**src/rtl/macro_vector_sequencer_pkg.sv**
```systemverilog
// Shared types, state encoding and the default operand table for the macro vector sequencer.
// VAR_1 / VAR_2 fall back to 2 / 5 unless the build defines them.
`ifndef VAR_1
`define VAR_1 2
`endif
`ifndef VAR_2
`define VAR_2 5
`endif

package macro_seq_pkg;

  localparam int VEC_DATA_W = 32;
  localparam int VEC_COUNT  = 4;

  typedef struct packed {
    logic [VEC_DATA_W-1:0] a;
    logic [VEC_DATA_W-1:0] b;
    logic [VEC_DATA_W:0]   expected;
  } vec_t;

  typedef enum logic [2:0] {
    S_IDLE  = 3'd0,
    S_ISSUE = 3'd1,
    S_WAIT  = 3'd2,
    S_CHECK = 3'd3,
    S_DONE  = 3'd4
  } state_e;

  // Index 0 sits in the least significant slot of the packed table.
  localparam vec_t [VEC_COUNT-1:0] VECTORS = {
    vec_t'{32'd10, 32'd20, 33'd30},
    vec_t'{32'hFFFF_FFFF, 32'd1, 33'h1_0000_0000},
    vec_t'{32'd0, 32'd0, 33'd0},
    vec_t'{32'(`VAR_1), 32'(`VAR_2), 33'd7}
  };

  function automatic logic sum_matches(input logic [VEC_DATA_W:0] sum, input vec_t v);
    return (sum == v.expected);
  endfunction

endpackage

```
**src/rtl/macro_vector_sequencer_add_unit.sv**
```systemverilog
// Pipelined adder with a carry-out bit; accepts a new operand pair only when the pipe is empty.
module macro_add_unit #(
  parameter int DATA_W  = 32,
  parameter int ADD_LAT = 1
) (
  input  logic              clk,
  input  logic              rst,
  input  logic              in_valid,
  output logic              in_ready,
  input  logic [DATA_W-1:0] a,
  input  logic [DATA_W-1:0] b,
  output logic              out_valid,
  output logic [DATA_W:0]   sum
);

  logic [ADD_LAT-1:0] valid_q, valid_d;
  logic [DATA_W:0]    data_q [ADD_LAT];
  logic [DATA_W:0]    data_d [ADD_LAT];

  assign in_ready  = ~(|valid_q);
  assign out_valid = valid_q[ADD_LAT-1];
  assign sum       = data_q[ADD_LAT-1];

  // Stage 0 captures the widened sum; later stages shift it toward the output.
  always_comb begin
    valid_d    = valid_q;
    data_d     = data_q;
    valid_d[0] = in_valid && in_ready;
    data_d[0]  = {1'b0, a} + {1'b0, b};
    for (int i = 1; i < ADD_LAT; i++) begin
      valid_d[i] = valid_q[i-1];
      data_d[i]  = data_q[i-1];
    end
  end

  // Valid bits are flushed by reset so no stale result survives it.
  always_ff @(posedge clk) begin
    if (rst) begin
      valid_q <= '0;
    end else begin
      valid_q <= valid_d;
    end
    data_q <= data_d;
  end

endmodule

```
**src/rtl/macro_vector_sequencer.sv**
```systemverilog
// Walks the operand table through the shared adder, counts matches and latches the first mismatch.
module macro_vector_sequencer
  import macro_seq_pkg::*;
#(
  parameter int NUM_VECTORS = VEC_COUNT,
  parameter int DATA_W      = VEC_DATA_W,
  parameter int ADD_LAT     = 1,
  parameter vec_t [NUM_VECTORS-1:0] VECTOR_TABLE = VECTORS,
  localparam int IDX_W = (NUM_VECTORS > 1) ? $clog2(NUM_VECTORS) : 1,
  localparam int CNT_W = $clog2(NUM_VECTORS + 1)
) (
  input  logic             clk,
  input  logic             rst,
  input  logic             start,
  output logic             busy,
  output logic             done,
  output logic             ERROR,
  output logic [IDX_W-1:0] fail_idx,
  output logic [CNT_W-1:0] pass_count
);

  state_e           state_q, state_d;
  logic [IDX_W-1:0] idx_q, idx_d;
  logic [IDX_W-1:0] fail_idx_q, fail_idx_d;
  logic [CNT_W-1:0] pass_q, pass_d;
  logic [DATA_W:0]  sum_q, sum_d;
  logic             error_q, error_d;
  logic             busy_q, busy_d;
  logic             done_q, done_d;

  vec_t            cur_vec;
  logic            add_in_valid, add_in_ready, add_out_valid;
  logic [DATA_W:0] add_sum;

  assign cur_vec      = VECTOR_TABLE[idx_q];
  assign add_in_valid = (state_q == S_ISSUE);

  macro_add_unit #(.DATA_W(DATA_W), .ADD_LAT(ADD_LAT)) u_add (
    .clk      (clk),
    .rst      (rst),
    .in_valid (add_in_valid),
    .in_ready (add_in_ready),
    .a        (cur_vec.a),
    .b        (cur_vec.b),
    .out_valid(add_out_valid),
    .sum      (add_sum)
  );

  // Next-state and result bookkeeping; busy/done follow the state one cycle later.
  always_comb begin
    state_d    = state_q;
    idx_d      = idx_q;
    fail_idx_d = fail_idx_q;
    pass_d     = pass_q;
    sum_d      = sum_q;
    error_d    = error_q;
    busy_d     = (state_q == S_ISSUE) || (state_q == S_WAIT) || (state_q == S_CHECK);
    done_d     = (state_q == S_DONE) && !start;
    case (state_q)
      S_IDLE: begin
        if (start) begin
          state_d = S_ISSUE;
          idx_d   = '0;
        end else begin
          state_d = S_IDLE;
        end
      end
      S_ISSUE: begin
        if (add_in_valid && add_in_ready) begin
          state_d = S_WAIT;
        end else begin
          state_d = S_ISSUE;
        end
      end
      S_WAIT: begin
        if (add_out_valid) begin
          sum_d   = add_sum;
          state_d = S_CHECK;
        end else begin
          state_d = S_WAIT;
        end
      end
      S_CHECK: begin
        if (sum_matches(sum_q, cur_vec)) begin
          pass_d = pass_q + CNT_W'(1);
        end else if (!error_q) begin
          error_d    = 1'b1;
          fail_idx_d = idx_q;
        end else begin
          error_d = error_q;
        end
        if (idx_q == IDX_W'(NUM_VECTORS - 1)) begin
          state_d = S_DONE;
        end else begin
          idx_d   = idx_q + IDX_W'(1);
          state_d = S_ISSUE;
        end
      end
      S_DONE: begin
        if (start) begin
          state_d    = S_ISSUE;
          idx_d      = '0;
          error_d    = 1'b0;
          fail_idx_d = '0;
          pass_d     = '0;
        end else begin
          state_d = S_DONE;
        end
      end
      default: begin
        state_d = S_IDLE;
      end
    endcase
  end

  // State and result registers with synchronous reset.
  always_ff @(posedge clk) begin
    if (rst) begin
      state_q    <= S_IDLE;
      idx_q      <= '0;
      fail_idx_q <= '0;
      pass_q     <= '0;
      sum_q      <= '0;
      error_q    <= 1'b0;
      busy_q     <= 1'b0;
      done_q     <= 1'b0;
    end else begin
      state_q    <= state_d;
      idx_q      <= idx_d;
      fail_idx_q <= fail_idx_d;
      pass_q     <= pass_d;
      sum_q      <= sum_d;
      error_q    <= error_d;
      busy_q     <= busy_d;
      done_q     <= done_d;
    end
  end

  assign busy       = busy_q;
  assign done       = done_q;
  assign ERROR      = error_q;
  assign fail_idx   = fail_idx_q;
  assign pass_count = pass_q;

endmodule

```
**config.mk**
```make
export PLATFORM = asap7
export DESIGN_NAME = macro_vector_sequencer
export DESIGN_NICKNAME = d
export VERILOG_FILES = /design/src/rtl/macro_vector_sequencer_pkg.sv /design/src/rtl/macro_vector_sequencer_add_unit.sv /design/src/rtl/macro_vector_sequencer.sv
export SDC_FILE = /design/constraint.sdc
export NUM_CORES = 1
export LEC_CHECK = 0
export ABC_AREA = 1
export BUFFER_PORTS_ARGS = -buffer_cell BUFx4_ASAP7_75t_R
export CAP_MARGIN = 20
export CORE_MARGIN = 1
export CORE_UTILIZATION = 52
export CORNER = TC
export DETAILED_ROUTE_END_ITERATION = 8
export PLACE_DENSITY = 0.79
export SYNTH_ARGS = -nofsm -noshare
export SYNTH_HDL_FRONTEND = slang
export SYNTH_HIERARCHICAL = 1
export SYNTH_MINIMUM_KEEP_SIZE = 0
export SYNTH_SLANG_ARGS = --single-unit
```
**constraint.sdc**
```tcl
# times in ps, capacitances in fF
create_clock -name clk -period 1060 [get_ports clk]
set_input_delay 159 -clock clk [delete_from_list [all_inputs] [get_ports clk]]
set_output_delay 159 -clock clk [all_outputs]
set_load 2 [all_outputs]
```
==> results of run 1 <==
[cells by family after synthesis]
logic type | share of synthesized area, %
AO/OA/AOI/OAI | 23.6
XOR/XNOR | 11.9
adder cells (fa/ha/maj) | 0.343
buffers and inverters | 7.53
flip-flops | 23.9
other | 0.0448
AND/OR/NAND/NOR | 32.7
[per-layer routing]
metal	vias to the layer above	GRT usage (%)	part of all wire (%)
M4	20	1.20	6.0
M7	-	0	0
M6	0	0	0
M1	2707	-	-
M2	3304	19.1	40
M5	0	1.75	1.5
M3	182	17.3	53
[synthesized netlist by cell type (4+ instances only)]
library cell	n
AND2x2	22
AND3x1	10
AO21x1	11
AOI21x1	84
BUFx2	11
DFFHQNx1	80
INVx1	124
INVx2	12
NAND2x1	136
NAND2x2	23
NAND3x1	11
NOR2x1	85
NOR2x2	26
OA211x2	30
OA21x2	11
OAI21x1	65
XNOR2x2	26
XOR2x1	4
XOR2x2	42
[power by group through the flow]
stage | registers [uW] | logic [uW] | clock network [uW]
CTS | 93.4 | 33.0 | 63.7
global placement | 97.0 | 32.8 | 0
floorplan | 96.7 | 30.1 | 0
detailed placement | 97.0 | 33.0 | 0
finish | 93.4 | 33.1 | 63.1
global route | 93.5 | 34.8 | 66.7
[sequential cells by signal, indices dropped and copies added (netlist names)]
name             count
state_q              3
pass_count           3
ERROR                1
u_add/out_valid      1
fail_idx             2
sum_q               33
done                 1
busy                 1
idx_q                2
u_add/sum           33
[per-stage QoR]
| stage | cells | setup slack (ps) | utilization, % | hold WS, ps |
|---|---|---|---|---|
| detailed placement | 1033 | 511 | 57.2 | 65.5 |
| floorplan | 933 | 246 | - | 63.7 |
| CTS | 1048 | 513 | 58.2 | 64.5 |
| global route | 1048 | 483 | 58.2 | 66.6 |
| finish | 1048 | 503 | 58.2 | 64.5 |
| global placement | 1033 | 520 | 57.2 | 64.4 |
[area by class of cell]
cell class	count	area share (%)
clock buffer	12	1.56
sequential	80	21.7
clock inverter	3	0.231
multi-input combinational	596	62.4
inverter	136	5.70
timing repair buffer	14	1.28
tap	100	2.72
tie	107	4.36
[worst max-delay path, cell delays in order (launching register included)]
cell and delay [ps]:
DFFHQNx1 91, INVx1 44, NOR2x1 76, BUFx3 84, XOR2x2 66, NAND2x1 25, NOR2x1 31, NAND2x1 20
AOI21x1 21, OAI21x1 22, NAND3x1 17, NAND2x2 12
[worst min path at each step]
stage,from,end,cells after the start
final,u_add/sum[32],sum_q[32],2
after global routing,u_add/sum[32],sum_q[32],2
after CTS,u_add/sum[32],sum_q[32],2
after detailed placement,u_add/sum[32],sum_q[32],2
after global placement,u_add/sum[3],sum_q[3],2
after floorplan,ERROR,ERROR,2
==> impl_metrics.tcl, run 1 <==
set metrics [dict create \
    status "completed" \
    vias 6213 \
    cts_setup_buffers 0 \
    drt-initial-drc-count 122 \
    power_switching_uw 53.4 \
    clock_skew_ps 4.99 \
    place.gp.congestion 0.583 \
    fill_cells 986 \
    core.rowCount 50 \
    crit_fanout 48 \
    cts_resized 0 \
    num_io_pins 11 \
    r2r_end "u_add/sum[23]" \
    synthCells 827 \
    total_power_uw 190 \
    comb_power_share_pct 17.4 \
    p_int_uw 136 \
    crit_type "reg2reg" \
    ys_seq_area_share_pct 23.9 \
    slew_viol_final 0 \
    final_layout_size_suffix_gt1_share_pct 23.9 \
    min_period_over_period_pct 52.6 \
    cts_buffers 9 \
    num_antenna_cells 0 \
    grt_pass1_wl_um 2620 \
    insertion_delay_ps 64 \
    power.density_nw_per_um2 1770 \
    required_ps 1113 \
    placed_cell_area_um2 105 \
    fmax_ghz 1.80 \
    die_w_um 15.7 \
    end_kind "flop" \
    mostFrequentLayoutCells "NAND2x1, INVx1, TIELOx1" \
    synth_ff_type "DFFHQNx1" \
    finalHoldViolCount 0 \
    maxCapViolCount 0 \
    syn_avg_cell_area_um2 0.118 \
    vias_per_cell 5.93 \
    p_sw_share_pct 28.2 \
    layout_commonest_cell "NAND2x1" \
    synth_top_area_share_pct 23.9 \
    vdd_drop_max_mv 0.817 \
    clkTransAtPathRegs_ps 23 \
    min_period_ps 557 \
    dp_hpwl_um 1320 \
    reg2reg_slack_ps 503 \
    grt-ovfl-total 0 \
    grt_use_total_pct 8.17 \
    synth_cell_type_count 29 \
    cts_hold_buf 0 \
    worst_slew_pin_slew_ps 189 \
    die_y_um 15.7 \
    finalSetupViolCount 0 \
    tns_ps 0 \
    cts-htree-levels 3 \
    multiInputGateArea_um2 67.0 \
    clockBufferDepth 2 \
    dieArea_um2 247 \
    cp-start-kind "flop" \
    regToRegStartpoint "idx_q[0]" \
    crit_start "idx_q[0]" \
    ys_async_sr_fraction_pct 0 \
    drt-pass1-iter-count 3 \
    cts_tree "built" \
    p_leak_uw 0.0912 \
    synthTopCellsByArea "DFFHQNx1, NAND2x1, AOI21x1" \
    syn_area_um2 97.7 \
    initial_core_util_pct 53.0 \
    wl_m4_um 93 \
    grt_setup_unrepaired "false" \
    p_seq_share_pct 49.3 \
    ant_nets 0 \
    crit_arrival_ps 610 \
    drt_wl_total_um 1550 \
    min_path_type "reg2reg" \
    yosys.area.top_type "DFFHQNx1" \
    seqCellArea_um2 23.3 \
    area_growth_pct 9.83 \
    wl_m2_um 617 \
    pwr-share-clk_pct 33.3 \
    wl_per_cell_um 1.48 \
    cts.sinks 80 \
    synth_warnings 33 \
    core_um2 184 \
    endpoint "u_add/sum[23]" \
    grt_pass1_vias 5713 \
    nNetsFinal 948 \
    final_cell_area_um2 107 \
    wl_m3_um 819 \
    port_buffers 10 \
    grt_max_degree 53 \
    drc 0 \
    slew_headroom_pct 41.0 \
    rr_worst_depth 11 \
    ys_seq_elements 80 \
    cts_root_buffer "BUFx4" \
]
(Power assumes the default switching activity.)
==> run 2, diff against run 1 <==
--- a/config.mk
+++ b/config.mk
@@ -5,7 +5,7 @@
 export SDC_FILE = /design/constraint.sdc
 export NUM_CORES = 1
 export LEC_CHECK = 0
-export ABC_AREA = 1
+export ABC_AREA = 0
 export BUFFER_PORTS_ARGS = -buffer_cell BUFx4_ASAP7_75t_R
 export CAP_MARGIN = 20
 export CORE_MARGIN = 1
==> constraint.sdc (replaced) <==
# times in ps, capacitances in fF
create_clock -name clk -period 560 [get_ports clk]
set_input_delay 84 -clock clk [delete_from_list [all_inputs] [get_ports clk]]
set_output_delay 84 -clock clk [all_outputs]
set_load 2 [all_outputs]
==> run 2 against run 1 <==
Against the previous run: clock power is 97% higher; critical path depth shrank 1; die area is 19% lower; critical path type unchanged; largest cell class unchanged; largest power group unchanged; highest routed layer unchanged.
==> impl_metrics.tcl, run 2 <==
set metrics [dict create \
    synthCells 586 \
    synth_cell_type_count 50 \
    synth_common_cells "DFFHQNx1, AND2x2, INVx1" \
    cts_hold_buf 0 \
    port_buffers 10 \
    clock_skew_ps 5.05 \
    fin_cells 788 \
    required_ps 611 \
    fill_cells 755 \
    dieArea_um2 200 \
    multiInputGateArea_um2 49.1 \
    place_inst 772 \
    ys_seq_elements 80 \
    power.density_nw_per_um2 3990 \
    tns_ps 0 \
    num_antenna_cells 0 \
    cts-htree-levels 3 \
    synth_warnings 33 \
    crit_arrival_ps 519 \
    grt_pass1_wl_um 2000 \
    nNetsFinal 699 \
    cts_buffers 9 \
    layout_setup_ws_ps 91.9 \
    area_growth_pct 12.3 \
    layout_commonest_cell "TIELOx1" \
    grt_use_total_pct 7.60 \
    dp_hpwl_um 915 \
    min_period_over_period_pct 83.6 \
    initial_core_util_pct 53.4 \
    regToRegStartpoint "idx_q[1]" \
    ys_async_sr_fraction_pct 0 \
    power_switching_uw 91.1 \
    synthTopCellsByArea "DFFHQNx1, XOR2x2, AND2x2" \
    grt_pass1_vias 4616 \
    worst_slew_pin_slew_ps 225 \
    clockBufferDepth 2 \
    min_path_cells 2 \
    finalSetupViolCount 0 \
    slew_headroom_pct 29.6 \
    yosys.area.top_type "DFFHQNx1" \
    cts_resized 0 \
    ant_nets 0 \
    slew_viol_final 0 \
    ys_seq_area_share_pct 30.4 \
    core_um2 144 \
    crit_top_cell "XOR2x1" \
    grtUsagem2_pct 17.1 \
    mostFrequentLayoutCells "TIELOx1, DFFHQNx1, AND2x2" \
    die_w_um 14.2 \
    insertion_delay_ps 65 \
    cts_root_buffer "BUFx4" \
    cp_top_family "compound AO/OA/AOI/OAI gates" \
    fmax_ghz 2.14 \
    use_m3_pct 16.3 \
    syn_area_um2 76.8 \
    total_power_uw 345 \
    rr_worst_depth 10 \
    synth_top_area_share_pct 30.4 \
    cts_setup_buffers 0 \
    holdPathEnd "pass_count[0]" \
    grt_setup_unrepaired "false" \
    comb_power_share_pct 13.0 \
    post-place-ws_ps 98.6 \
    core.rowCount 44 \
    cpMaxStageDelayCell "DFFHQNx1" \
    num_io_pins 11 \
    drt_wl_total_um 1180 \
    cts.sinks 80 \
    path_cells "INVx1, AND2x2, BUFx10, XOR2x1, AND4x1, AO22x2, AO211x2, AO21x2, AO221x1, XOR2x1" \
    synth_ff_type "DFFHQNx1" \
    syn_avg_cell_area_um2 0.131 \
    finalHoldViolCount 0 \
    p_int_uw 253 \
    grt-ovfl-total 0 \
    seqCellArea_um2 23.3 \
    worstPathBufferInverterCount 2 \
    worstHoldStart "rst" \
    drt-pass1-iter-count 4 \
    p_sw_share_pct 26.4 \
    crit_fanout 55 \
    reg2reg_slack_ps 92 \
    cp-start-kind "flop" \
    maxCapViolCount 0 \
    min_period_ps 468 \
    cts_tree "built" \
    hold_slack_ps 42.3 \
    final_layout_size_suffix_gt1_share_pct 37.7 \
    drc 0 \
    drt-initial-drc-count 127 \
    use_m4_pct 1.55 \
    crit_cells 10 \
    p_leak_uw 0.0801 \
    vias 4974 \
    min_path_type "in2reg" \
    pwr-share-clk_pct 36.0 \
    die_y_um 14.2 \
    r2r_end "u_add/sum[29]" \
    place.gp.congestion 0.559 \
    crit_type "reg2reg" \
    top_usage_layer "M2" \
    max_stage_delay_ps 88 \
    status "completed" \
    clkTransAtPathRegs_ps 28 \
    end_kind "flop" \
    yosysMostFrequentCell "DFFHQNx1" \
    wl_per_cell_um 1.49 \
    grt_max_degree 68 \
    vdd_drop_max_mv 1.25 \
    p_seq_share_pct 51.0 \
    vias_per_cell 6.31 \
]
run 2: changes by cell type after synthesis, moves of 23 or more:
cell / change
AND2x2: +41
AO21x1: +28
AOI21x1: -70
INVx1: -65
MAJx2: +23
NAND2x1: -90
NAND2x2: -23
NOR2x1: -77
NOR2x2: -26
OAI21x1: -59
run 2: area by class of cell:
type                    count  share of cell area, %
clock buffers              11                   1.81
clock inverters             5                   1.06
inverters                  61                   3.14
multi-input cells         427                   56.9
flip-flops and latches     80                   27.0
well taps                  88                   2.97
tie cells                 102                   5.17
repair buffers             14                   1.86
run 2: power by group through the flow:
stage	registers [uW]	logic (uW)	clock network, uW
after CTS	176	44.4	125
final	176	44.7	124
after global routing	176	47.3	130
after detailed placement	183	44.2	0
after global placement	183	43.9	0
after floorplan	182	40.7	0
run 2: stage by stage:
| step | util [%] | area (um^2) |
|---|---|---|
| finish | 60.0 | 86.3 |
| global route | 60.0 | 86.3 |
| CTS | 60.0 | 86.3 |
| detailed placement | 58.3 | 83.8 |
| global placement | 58.3 | 83.8 |
| floorplan | - | 81.2 |
run 2: how the worst max path moves through the flow:
stage          startpoint             to  slack [ps]
2_1_floorplan    idx_q[1]  u_add/sum[30]           4
3_3_place_gp     idx_q[1]  u_add/sum[29]         107
3_5_place_dp     idx_q[1]  u_add/sum[29]          99
4_1_cts          idx_q[1]  u_add/sum[29]          96
5_1_grt          idx_q[1]  u_add/sum[29]          72
6_report         idx_q[1]  u_add/sum[29]          92
run 2: metal layers:
layer	part of all wire, %	routed length (um)
M4	5.7	67
M3	52	614
M2	41	481
M7	0	0
M5	1.1	13
M6	0	0
run 2: cell families (layout without fill, tap and decap cells):
group	after synthesis	count (layout)	share of synthesized area, %
simple gates	188	188	22.9
compound gates	146	146	22.3
flops	80	80	30.4
buf+inv	78	91	5.60
xor+xnor	62	62	13.2
fa+ha+maj	31	31	5.50
other cells	1	102	0.0569
run 2: worst register-to-register path, delay by kind of cell, from the launching register on:
kind                   cells  stage delay (ps)
buffers and inverters      2               90
AND/OR/NAND/NOR            2               84
XOR/XNOR                   2               68
flip-flops                 1               88
AO/OA/AOI/OAI              4              125
